$ cat config.mk
export PLATFORM = asap7
export DESIGN_NAME = shiftreg_rw_ctrl
export DESIGN_NICKNAME = d
export VERILOG_FILES = /design/src/rtl/shiftreg_rw_pkg.sv /design/src/rtl/shiftreg_rw_ctrl_tick.sv /design/src/rtl/shiftreg_rw_ctrl.sv
export SDC_FILE = /design/constraint.sdc
export NUM_CORES = 1
export LEC_CHECK = 0
export BUFFER_PORTS_ARGS = -buffer_cell BUFx2_ASAP7_75t_R
export CORE_MARGIN = 1
export CORE_UTILIZATION = 45
export CORNER = WC
export DETAILED_ROUTE_END_ITERATION = 12
export PLACE_DENSITY = 0.65
export SLEW_MARGIN = 20
export SYNTH_ARGS = -nofsm -noshare
export SYNTH_HDL_FRONTEND = slang
export SYNTH_SLANG_ARGS = --single-unit
$ cat constraint.sdc
# times in ps, capacitances in fF
create_clock -name clk_in -period 1265 [get_ports clk_in]
set_input_delay 63.25 -clock clk_in [delete_from_list [all_inputs] [get_ports clk_in]]
set_output_delay 63.25 -clock clk_in [all_outputs]
set_load 3 [all_outputs]
$ cat src/rtl/shiftreg_rw_pkg.sv
// shiftreg_rw_pkg: shared state type, default widths and division clamp for the shift-register controller.
package shiftreg_rw_pkg;
  typedef enum logic [1:0] {IDLE, SHIFT, LOAD} state_t;
  localparam int DEF_DATA_WIDTH = 32;
  localparam int DEF_DIV_WIDTH = 6;
  localparam int DEF_CNT_WIDTH = 16;
  function automatic int clamp_div(input int d, input int cnt_width);
    return (d > cnt_width - 1) ? cnt_width - 1 : d;
  endfunction
endpackage

$ cat src/rtl/shiftreg_rw_ctrl_tick.sv
// sr_tick_gen: half-period counter; one-cycle tick every 2**shamt cycles while enabled.
module sr_tick_gen #(
  parameter int CNT_WIDTH = 16,
  parameter int SHW = 4
) (
  input  logic           clk_in,
  input  logic           rst_n,
  input  logic           en,
  input  logic [SHW-1:0] shamt,
  output logic           tick
);
  logic [CNT_WIDTH-1:0] r_cnt;
  logic [CNT_WIDTH-1:0] w_top;
  assign w_top = (CNT_WIDTH'(1) << shamt) - CNT_WIDTH'(1);
  assign tick = en && (r_cnt == w_top);
  // Held at zero while idle so the first tick lands exactly H cycles after enable.
  always_ff @(posedge clk_in or negedge rst_n)
    if (!rst_n) r_cnt <= '0;
    else r_cnt <= (!en || tick) ? '0 : r_cnt + CNT_WIDTH'(1);
endmodule

$ cat src/rtl/shiftreg_rw_ctrl.sv
// shiftreg_rw_ctrl: serial read/write controller for the chip configuration shift register.
module shiftreg_rw_ctrl
  import shiftreg_rw_pkg::*;
#(
  parameter int DATA_WIDTH = DEF_DATA_WIDTH,
  parameter int DIV_WIDTH = DEF_DIV_WIDTH,
  parameter int CNT_WIDTH = DEF_CNT_WIDTH
) (
  input  logic                  clk_in,
  input  logic                  rst_n,
  input  logic [DIV_WIDTH-1:0]  div,
  input  logic                  start,
  input  logic [DATA_WIDTH-1:0] data_in,
  output logic                  busy,
  output logic                  done,
  output logic [DATA_WIDTH-1:0] data_out,
  output logic                  sr_clk,
  output logic                  sr_din,
  output logic                  sr_load,
  input  logic                  sr_dout
);
  localparam int SHW = CNT_WIDTH > 1 ? $clog2(CNT_WIDTH) : 1;
  localparam int BW = DATA_WIDTH > 1 ? $clog2(DATA_WIDTH) : 1;
  state_t r_state, w_next;
  logic [SHW-1:0] r_shamt;
  logic [DATA_WIDTH-1:0] r_sh, r_cap, r_data_out;
  logic [BW-1:0] r_bits;
  logic r_sr_clk, r_sr_din, r_sr_load, r_done;
  logic w_en, w_tick, w_start, w_last_fall, w_load_end;
  assign w_en = r_state != IDLE;
  sr_tick_gen #(.CNT_WIDTH(CNT_WIDTH), .SHW(SHW)) u_tick (
    .clk_in(clk_in),
    .rst_n(rst_n),
    .en(w_en),
    .shamt(r_shamt),
    .tick(w_tick)
  );
  always_comb begin
    w_start = (r_state == IDLE) && start;
    w_last_fall = (r_state == SHIFT) && w_tick && r_sr_clk && (r_bits == BW'(DATA_WIDTH - 1));
    w_load_end = (r_state == LOAD) && w_tick;
    w_next = w_start ? SHIFT : w_last_fall ? LOAD : w_load_end ? IDLE : r_state;
  end
  always_ff @(posedge clk_in or negedge rst_n)
    if (!rst_n) r_state <= IDLE;
    else r_state <= w_next;
  always_ff @(posedge clk_in or negedge rst_n)
    if (!rst_n) begin
      r_shamt <= '0;
      r_sh <= '0;
      r_cap <= '0;
      r_data_out <= '0;
      r_bits <= '0;
      r_sr_clk <= 1'b0;
      r_sr_din <= 1'b0;
      r_sr_load <= 1'b0;
      r_done <= 1'b0;
    end else begin
      r_done <= w_load_end;
      if (w_load_end) begin
        r_sr_load <= 1'b0;
        r_data_out <= r_cap;
      end
      if (w_start) begin
        r_shamt <= SHW'(clamp_div(int'(div), CNT_WIDTH));
        r_sh <= data_in;
        r_sr_din <= data_in[DATA_WIDTH-1];
        r_bits <= '0;
        r_sr_clk <= 1'b0;
      end else if ((r_state == SHIFT) && w_tick) begin
        r_sr_clk <= !r_sr_clk;
        // Capture on the edge that raises sr_clk; advance sr_din on the edge that lowers it.
        if (!r_sr_clk) r_cap <= {r_cap[DATA_WIDTH-2:0], sr_dout};
        else if (w_last_fall) begin
          r_sr_load <= 1'b1;
          r_sr_din <= 1'b0;
        end else begin
          r_bits <= r_bits + BW'(1);
          r_sh <= r_sh << 1;
          r_sr_din <= r_sh[DATA_WIDTH-2];
        end
      end
    end
  assign busy = w_en;
  assign done = r_done;
  assign data_out = r_data_out;
  assign sr_clk = r_sr_clk;
  assign sr_din = r_sr_din;
  assign sr_load = r_sr_load;
endmodule

==> run summary, run 1 <==
Die W = 16.6 um
CP endpoint kind = flip-flop
status = finished, final reports clean
Setup crit start kind = flip-flop
final net count = 909
Post-synth top cells = DFFASRHQNx1, INVx1, NAND2x1, OA21x2
Port Buffer Count = 78
worst setup path startpoint = r_shamt[3]
H-tree depth = 4
Pins Over Slew Limit = 0
worst reg2reg path startpoint = r_shamt[3]
CTS Hold Bufs = 6
max_slew headroom = 25.3%
DR vias/cell = 6.65
Vias = 6556
clock buffer depth = 2
Pre-Repair DR Iteration Count = 4
Worst Path Arrival = 1010 ps
drt total wl = 1.71 mm
ANT cells = 0
final instance area = 114 um^2
Final setup viols = 0
final worst slack = 339 ps
VDD IR max = 0.819 mV
CTS resizes = 0
sequential-to-total area share from yosys stat = 49.5%
ratio of cells with drive above 1 in the final layout = 26.1%
YS warnings = 1
power per cell area = 2080 nW/um^2
area delta synth->final = 18.2%
CTS tree = built
top cell type's share of synthesized area = 49.5%
ys async rst share = 100%
Slew @ Worst Pin = 239 ps
Skew-Pair Late Insertion Delay = 125 ps
RSZ-0062 raised after global routing = no
die height = 16.6 um
wl on M2 = 666 um
hpwl dp = 1.15 mm
Cell Count, Final, Fillers Out = 986
Synth Cell Area = 96.5 um^2
largest cells by area after synthesis = DFFASRHQNx1, OA21x2, NAND2x1, INVx1, AOI21x1
Main synth FF type = DFFASRHQNx1
Placed Area = 107 um^2
first-pass GRT wire length = 2.82 mm
M3 GRT Util = 14.7%
WL/cell = 1.73 um
Clock Pin Slew Worst Setup and Hold Paths = 24 ps
Yosys cell types = 36
grt peak-use layer = M2
vias in the first global route = 6101
Setup Skew = 10.1 ps
Core Box Area = 209 um^2
Cells after Synth = 675
Mapped Avg Cell Area = 0.143 um^2
GRT Util Overall = 7.62%
Final Power = 237 uW
Hold/Removal Path Class = input port to asynchronous set/reset pin
row cnt = 53
dpl ws = 363 ps
# IOs = 79
die area = 277 um^2
Setup TNS = 0 ps
leakage power = 1.22 uW
CTS sink cnt = 126
post-synthesis simple-gate area fraction = 21.9%
M3 WL = 835 um
Starting Density = 46.3%
count leader, synth = DFFASRHQNx1
M4 GRT Util = 2.33%
cts bufs inserted = 17
routed length on M4 = 138 um
Compound-Gate Fraction of Synth Area = 19.1%
Post CTS Setup Buffer Count = 0
Remaining DRCs = 0
GRT overflow = 0
crit path time final = 926 ps
largest net degree at the start of global routing = 79
kind of critical path = flip-flop to flip-flop
Crit Path Max Fanout = 38
main combinational cell family by area after synthesis = simple AND/OR/NAND/NOR gates
Synth area leader = DFFASRHQNx1
M2 Track Usage GR = 17.9%
#FFs+latches synth = 126
Peak Freq = 1080 MHz
CTS root buf = BUFx4
post-synthesis xor/xnor area fraction = 1.01%
Adder-Cell Fraction of Synth Area = 0%
fin crit share = 73.2%
final hold vios = 0
Max-Cap Viols = 0
GPL Wtd Cong = 0.571
dpl cells = 944
initial drt markers = 144
Routed Antenna Nets = 0
number of fillers in the final layout = 1087
WP data required = 1350 ps
metal layers:
layer	vias to the layer above	share of wire [%]
M1	2486	-
M2	3637	39
M3	365	49
M4	66	8.1
M5	2	3.8
M6	0	0.059
M7	-	0
state kept, by name, indices dropped and copies added (netlist names):
register / flops
data_out: 32
r_cap: 32
r_sh: 31
u_tick.r_cnt: 16
r_bits: 5
r_shamt: 4
r_state: 2
done: 1
sr_clk: 1
sr_din: 1
sr_load: 1
where the power goes:
part,internal (uW),total (uW),switching [uW]
Clock,53.4,95.6,42.1
Sequential,80.6,94.7,13.8
Combinational,24.1,47.2,22.2
path summary, 6_finish.rpt:
| check | cells past startpoint | slack (ps) | end |
|---|---|---|---|
| max reg2reg | 8 | 339 | r_sh[23] |
| max in group asynchronous | 5 | 1079 | r_sh[15] |
| min | 4 | 8 | data_out[31] |
| max | 8 | 339 | r_sh[23] |
| min reg2reg | 1 | 83 | r_sh[7] |
| min in group clk_in | 3 | 13 | r_sh[0] |
logic make-up (layout without fill, tap and decap cells):
| logic type | Yosys count | in the layout |
|---|---|---|
| AND/OR/NAND/NOR | 231 | 231 |
| buffers and inverters | 139 | 219 |
| XOR/XNOR | 6 | 6 |
| AO/OA/AOI/OAI | 172 | 172 |
| flip-flops | 126 | 126 |
| other | 1 | 126 |
placed cells by master (no fill, tap or decap), types with 2 or more instances in the layout:
| cell type | count |
|---|---|
| DFFASRHQNx1 | 126 |
| OR3x1 | 11 |
| AOI211x1 | 2 |
| TIEHIx1 | 126 |
| OA21x2 | 72 |
| AND4x1 | 18 |
| NAND3x1 | 2 |
| OAI21x1 | 9 |
| AND2x2 | 8 |
| AO21x1 | 41 |
| AO31x2 | 2 |
| OA211x2 | 4 |
| AND5x1 | 5 |
| NAND2x1 | 80 |
| AO32x1 | 5 |
| INVx4 | 3 |
| BUFx5 | 4 |
| BUFx2 | 87 |
| AND3x1 | 41 |
| CKINVDCx5p33 | 3 |
| INVx1 | 93 |
| INVx3 | 3 |
| OR2x2 | 9 |
| INVx5 | 3 |
| AOI21x1 | 31 |
| BUFx10 | 18 |
| OAI22x1 | 2 |
| OR4x1 | 12 |
| NOR2x1 | 41 |
| XNOR2x2 | 4 |
| BUFx16f | 2 |
layout make-up:
| type | instances | area [um^2] | area share [%] |
|---|---|---|---|
| Sequential cell | 126 | 47.8 | 41.8 |
| Tap cell | 106 | 3.09 | 2.71 |
| Inverter | 93 | 4.07 | 3.56 |
| Clock inverter | 13 | 1.87 | 1.63 |
| Tie cell | 126 | 5.51 | 4.83 |
| Timing Repair Buffer | 94 | 7.54 | 6.60 |
| Clock buffer | 19 | 3.78 | 3.31 |
| Multi-Input combinational cell | 409 | 40.5 | 35.5 |
per-stage QoR:
step           hold WS (ps)  util [%]
3_5_place_dp           83.7      51.4
2_1_floorplan          35.0         -
5_1_grt                2.33      54.7
3_3_place_gp           83.5      51.4
4_1_cts                6.55      54.3
6_report               8.30      54.7
worst max-delay path: stages, from the launching register on:
cell,delay [ps]
DFFASRHQNx1,149
INVx1,116
OR2x2,65
AND5x1,58
AND5x1,85
AO32x2,138
NAND2x2,121
BUFx2,103
AOI21x1,30
No activity file was read; power rests on OpenSTA's default activity.
==> run 2, diff against run 1 <==
- PLACE_DENSITY: 0.65 -> 0.68
- clock period: 1265 -> 830 ps (I/O delays scaled with it)
==> run 2 against run 1 <==
  * Sequential power is 51% higher
  * Die area stayed put
  * Flip-flop and latch count stayed put
  * Largest cell class unchanged
==> run summary, run 2 (synthesis gave the netlist of run 1 again) <==
routed length on M4 = 123 um (was 138 um)
Remaining DRCs = 0 (unchanged)
CTS tree = built (unchanged)
most frequent cells in the layout = DFFASRHQNx1, TIEHIx1, BUFx2, INVx1, NAND2x1 (was DFFASRHQNx1, TIEHIx1, INVx1, BUFx2, NAND2x1)
fin crit share = 89.9% (was 73.2%)
Starting Density = 46.3% (unchanged)
VDD IR max = 1.06 mV (was 0.819 mV)
clock buffer depth = 2 (unchanged)
vias in the first global route = 5925 (was 6101)
WL/cell = 1.66 um (was 1.73 um)
CP endpoint kind = flip-flop (unchanged)
crit path time final = 746 ps (was 926 ps)
row cnt = 53 (unchanged)
R2R depth = 8 (unchanged)
# IOs = 79 (unchanged)
max_slew headroom = 31.7% (was 25.3%)
Port Buffer Count = 78 (unchanged)
CTS root buf = BUFx4 (unchanged)
Setup TNS = 0 ps (unchanged)
Worst Path Arrival = 833 ps (was 1010 ps)
GRT overflow = 0 (unchanged)
leakage power = 1.25 uW (was 1.22 uW)
RR Endpoint = r_bits[4] (was r_sh[23])
Pins Over Slew Limit = 0 (unchanged)
number of fillers in the final layout = 1113 (was 1087)
kind of critical path = flip-flop to flip-flop (unchanged)
final hold vios = 0 (unchanged)
WP data required = 917 ps (was 1350 ps)
ANT cells = 0 (unchanged)
fin util = 55.5% (was 54.7%)
Skew-Pair Late Insertion Delay = 124 ps (was 125 ps)
drt total wl = 1.69 mm (was 1.71 mm)
Hold/Removal Path Class = input port to flip-flop (was input port to asynchronous set/reset pin)
Max-Cap Viols = 0 (unchanged)
Vias = 6582 (was 6556)
hpwl dp = 1.14 mm (was 1.15 mm)
DR vias/cell = 6.47 (was 6.65)
status = finished, final reports clean (unchanged)
Final setup viols = 0 (unchanged)
Routed Antenna Nets = 0 (unchanged)
Peak Freq = 1340 MHz (was 1080 MHz)
power per cell area = 3090 nW/um^2 (was 2080 nW/um^2)
Setup crit start kind = flip-flop (unchanged)
Die W = 16.6 um (unchanged)
crit path capture = r_bits[4] (was r_sh[23])
Crit Path Max Fanout = 21 (was 38)
GPL Wtd Cong = 0.554 (was 0.571)
ratio of cells with drive above 1 in the final layout = 28.6% (was 26.1%)
largest net degree at the start of global routing = 82 (was 79)
Slew @ Worst Pin = 219 ps (was 239 ps)
GRT Util Overall = 7.59% (was 7.62%)
M3 WL = 816 um (was 835 um)
final net count = 940 (was 909)
Clock Pin Slew Worst Setup and Hold Paths = 24 ps (about the same)
Pre-Repair DR Iteration Count = 4 (unchanged)
Setup Skew = 8.20 ps (was 10.1 ps)
area delta synth->final = 20.0% (was 18.2%)
cts bufs inserted = 17 (unchanged)
RSZ-0062 raised after global routing = no (unchanged)
initial drt markers = 250 (was 144)
wl on M2 = 689 um (was 666 um)
die height = 16.6 um (unchanged)
die area = 277 um^2 (unchanged)
reg2reg setup slack = 84 ps (was 339 ps)
worst setup path startpoint = r_shamt[1] (was r_shamt[3])
H-tree depth = 4 (unchanged)
Core Box Area = 209 um^2 (unchanged)
worst reg2reg path startpoint = r_shamt[1] (was r_shamt[3])
CTS sink cnt = 126 (unchanged)
first-pass GRT wire length = 2.77 mm (was 2.82 mm)
[run 2: cell types whose count changed in the layout (fill, tap and decap cells not counted), sizes merged]
cell and change:
CKINVDC -1, INV +2, BUF +30
[run 2: timing repair]
action                                 CTS  global route
hold buffers                            28             7
setup buffers                            0             0
endpoints found under the hold margin   98             7
[run 2: routing by layer]
| metal | share of wire [%] | vias up | global-route usage, % |
|---|---|---|---|
| M7 | 0 | - | 0 |
| M4 | 7.3 | 63 | 2.33 |
| M3 | 48 | 289 | 14.4 |
| M5 | 3.6 | 0 | 2.65 |
| M1 | - | 2548 | - |
| M6 | 0 | 0 | 0 |
| M2 | 41 | 3682 | 18.2 |
[run 2: final cells by class]
| type | instances | area (um^2) | share of cell area, % |
|---|---|---|---|
| repair buffers | 125 | 9.59 | 8.28 |
| multi-input cells | 409 | 40.5 | 35.0 |
| tie cells | 126 | 5.51 | 4.76 |
| flip-flops and latches | 126 | 47.8 | 41.2 |
| clock inverters | 14 | 1.74 | 1.50 |
| well taps | 106 | 3.09 | 2.67 |
| clock buffers | 18 | 3.57 | 3.08 |
| inverters | 93 | 4.07 | 3.51 |
[run 2: critical path, cell delays in order (launching register included)]
cell and delay [ps]:
DFFASRHQNx1 161, AND3x1 71, OA222x2 52, AND5x1 61
AND5x1 84, AO32x2 100, NAND2x2 77, BUFx6f 69
OAI21x1 26
[run 2: report_power, final]
group	internal (uW)	switching (uW)	total, uW
registers	123	19.6	143
logic	37.7	35.0	73.5
clock network	77.8	64.0	142
[run 2: per-stage QoR]
| step | area, um^2 | power (uW) | hold slack (ps) | instances | setup WS, ps |
|---|---|---|---|---|---|
| after floorplan | 102 | 205 | 13.3 | 800 | 242 |
| after global placement | 108 | 215 | 83.1 | 950 | 104 |
| after detailed placement | 108 | 215 | 82.9 | 950 | 94.8 |
| after CTS | 115 | 359 | 0.00212 | 1010 | 90.5 |
| after global routing | 116 | 370 | -0.537 | 1017 | 60.5 |
| final | 116 | 358 | 1.80 | 1017 | 83.9 |
[run 2: how the worst min path moves through the flow]
stage	from	end	slack, ps	cells past startpoint
after floorplan	rst_n	data_out[0]	13	0
after global placement	r_sh[2]	r_sh[2]	83	1
after detailed placement	r_sh[30]	r_sh[30]	83	1
after CTS	rst_n	data_out[29]	0.002	3
after global routing	data_in[26]	r_sh[26]	-0.5	5
final	data_in[11]	r_sh[11]	2	5
==> run 3, diff against run 2 <==
- SYNTH_HIERARCHICAL: unset -> 1
- SYNTH_MINIMUM_KEEP_SIZE: unset -> 0
==> run 3 against run 2 <==
  * Utilization grew 1.3 points
  * Die area down 6.0%
  * Combinational power grew 2%
  * Flip-flop and latch count unchanged
  * Clock-buffer cell count up 4
  * Via count fell by 5.6%
  * Sequential power decreased by 6%
  * Non-clock buffer count grew 40
  * Final cell count fell by 4.8%
  * Clock skew is 0.22 ps higher
  * First-iteration DRC count decreased by 20%
  * Register-to-register slack worse by 40 ps
  * Largest power group is now clock
==> run summary, run 3 <==
status = finished, final reports clean (unchanged)
RSZ-0062 raised after global routing = no (unchanged)
count leader, synth = DFFASRHQNx1 (unchanged)
# IOs = 79 (unchanged)
post-synthesis simple-gate area fraction = 17.4% (was 21.9%)
max_slew headroom = 32.7% (was 31.7%)
post-synthesis xor/xnor area fraction = 1.99% (was 1.01%)
Remaining DRCs = 0 (unchanged)
Yosys cell types = 37 (was 36)
hold depth = 4 (was 5)
most frequent cells in the layout = BUFx2, DFFASRHQNx1, TIEHIx1, INVx1, NAND2x1 (was DFFASRHQNx1, TIEHIx1, BUFx2, INVx1, NAND2x1)
DR vias/cell = 6.42 (was 6.47)
Starting Density = 45.5% (was 46.3%)
CTS root buf = BUFx4 (unchanged)
row cnt = 52 (was 53)
dpl ws = 60.3 ps (was 94.8 ps)
Mapped Avg Cell Area = 0.155 um^2 (was 0.143 um^2)
ANT cells = 0 (unchanged)
GPL Wtd Cong = 0.540 (was 0.554)
most common cell after layout, fill and taps aside = BUFx2
WL/cell = 1.68 um (was 1.66 um)
Vias = 6212 (was 6582)
hpwl dp = 1.08 mm (was 1.14 mm)
Crit Path Max Fanout = 31 (was 21)
Synth Cell Area = 90.0 um^2 (was 96.5 um^2)
Placed Area = 101 um^2 (was 108 um^2)
worst reg2reg path startpoint = r_shamt[2] (was r_shamt[1])
cts bufs inserted = 17 (unchanged)
WP data required = 919 ps (was 917 ps)
final net count = 893 (was 940)
Port Buffer Count = 78 (unchanged)
Post-synth top cells = DFFASRHQNx1, INVx1, NAND2x1, OA21x2, NOR2x1 (was DFFASRHQNx1, INVx1, NAND2x1, OA21x2)
reg2reg setup slack = 44 ps (was 84 ps)
leakage power = 1.23 uW (was 1.25 uW)
die height = 16.1 um (was 16.6 um)
H-tree depth = 4 (unchanged)
Adder-Cell Fraction of Synth Area = 0% (unchanged)
Synth area leader = DFFASRHQNx1 (unchanged)
kind of critical path = flip-flop to flip-flop (unchanged)
Pins Over Slew Limit = 0 (unchanged)
Peak Freq = 1270 MHz (was 1340 MHz)
first-pass GRT wire length = 2.71 mm (was 2.77 mm)
drt total wl = 1.62 mm (was 1.69 mm)
GRT overflow = 0 (unchanged)
power per cell area = 3190 nW/um^2 (was 3090 nW/um^2)
Routed Antenna Nets = 0 (unchanged)
ys async rst share = 100% (unchanged)
clock buffer depth = 2 (unchanged)
CTS sink cnt = 126 (unchanged)
GRT Util Overall = 7.82% (was 7.59%)
final worst slack = 43.9 ps (was 83.9 ps)
largest net degree at the start of global routing = 69 (was 82)
fin util = 56.9% (was 55.5%)
Compound-Gate Fraction of Synth Area = 19.1% (about the same)
initial drt markers = 199 (was 250)
Setup TNS = 0 ps (unchanged)
Main synth FF type = DFFASRHQNx1 (unchanged)
Max-Cap Viols = 0 (unchanged)
CP endpoint kind = flip-flop (unchanged)
Core Box Area = 198 um^2 (was 209 um^2)
die area = 261 um^2 (was 277 um^2)
Pre-Repair DR Iteration Count = 4 (unchanged)
largest cells by area after synthesis = DFFASRHQNx1, AO221x2, INVx1, AOI21x1, OA21x2 (was DFFASRHQNx1, OA21x2, NAND2x1, INVx1, AOI21x1)
CTS tree = built (unchanged)
Die W = 16.1 um (was 16.6 um)
Setup Skew = 8.42 ps (was 8.20 ps)
vias in the first global route = 6012 (was 5925)
Skew-Pair Late Insertion Delay = 123 ps (was 124 ps)
min-delay src = data_in[31] (was data_in[11])
Slew @ Worst Pin = 215 ps (was 219 ps)
crit path time final = 786 ps (was 746 ps)
Setup crit start kind = flip-flop (unchanged)
main combinational cell family by area after synthesis = compound AO/OA/AOI/OAI gates (was simple AND/OR/NAND/NOR gates)
YS warnings = 33 (was 1)
sequential-to-total area share from yosys stat = 53.1% (was 49.5%)
R2R depth = 11 (was 8)
ratio of cells with drive above 1 in the final layout = 37.5% (was 28.6%)
Worst Path Arrival = 875 ps (was 833 ps)
top cell type's share of synthesized area = 53.1% (was 49.5%)
Clock Pin Slew Worst Setup and Hold Paths = 23 ps (was 24 ps)
Final setup viols = 0 (unchanged)
VDD IR max = 1.14 mV (was 1.06 mV)
Cells after Synth = 580 (was 675)
area delta synth->final = 25.1% (was 20.0%)
Hold/Removal Path Class = input port to flip-flop (unchanged)
final hold vios = 0 (unchanged)
final instance area = 113 um^2 (was 116 um^2)
worst hold endpoint = sr_din (was r_sh[11])
RR Endpoint = r_sh[22] (was r_bits[4])
fin crit share = 94.7% (was 89.9%)
#FFs+latches synth = 126 (unchanged)
==> run 3: cell count changes after synthesis, moves of 6 or more <==
cell and delta:
AND3x1 -28, AO21x1 -31, OR2x2 -7, BUFx3 -8, NAND2x1 -37, AND2x2 +26
AO32x1 -6, OA21x2 -34, AND4x1 -6, BUFx4f -7, AO221x2 +29, NOR2x1 -6
==> run 3: power by group <==
group | internal, uW | switching [uW] | total [uW]
Combinational | 41.6 | 32.5 | 75.0
Clock | 89.5 | 60.1 | 150
Sequential | 119 | 15.7 | 135
==> run 3: kinds of logic (layout without fill, tap and decap cells) <==
family                    Yosys count  count (layout)
and+or+nand+nor                   171             171
AOI/OAI and AO/OA                 140             140
buffers and inverters             130             290
DFF                               126             126
xor gates and xnor gates           11              11
other                               2             126
==> run 3: worst max-delay path by stage <==
stage | from | endpoint | slack (ps)
2_1_floorplan | r_shamt[2] | r_sh[10] | 100
3_3_place_gp | r_shamt[2] | r_sh[23] | 81
3_5_place_dp | r_shamt[2] | r_sh[22] | 60
4_1_cts | r_shamt[2] | r_sh[22] | 54
5_1_grt | r_shamt[2] | r_sh[22] | 16
6_report | r_shamt[2] | r_sh[22] | 44
==> run 3: routing by layer <==
layer	track usage, %	wire length (um)
M5	2.96	58
M2	17.3	604
M3	15.9	829
M6	0	3
M4	2.15	126
M7	0	0
==> run 3: per-stage QoR <==
stage               cells  total power (uW)  hold WS [ps]
finish                968               359          6.85
global route          968               371          1.09
CTS                   966               360          1.13
detailed placement    857               206          80.6
global placement      857               204          79.3
floorplan             704               195          13.3
==> run 3: what timing repair did <==
item                                   CTS  global route
endpoints found under the hold margin   95             2
setup buffers                            0             0
hold buffers                            77             2
==> run 3: worst max-delay path, stage by stage (launching register included) <==
cell	delay, ps
DFFASRHQNx1	86
INVx1	95
NAND2x1	42
AO221x1	53
AO21x1	36
OR4x1	54
OR5x1	71
NOR2x1	35
AND2x2	55
AND3x1	42
BUFx2	89
AO221x2	80
==> run 3: layout make-up <==
type | instances | area (um^2)
Fill cell | 986 | 85.3
Clock buffer | 22 | 4.33
Clock inverter | 10 | 0.919
Sequential cell | 126 | 47.8
Multi-Input combinational cell | 322 | 34.6
Inverter | 93 | 4.07
Tap cell | 104 | 3.03
Timing Repair Buffer | 165 | 12.3
Tie cell | 126 | 5.51
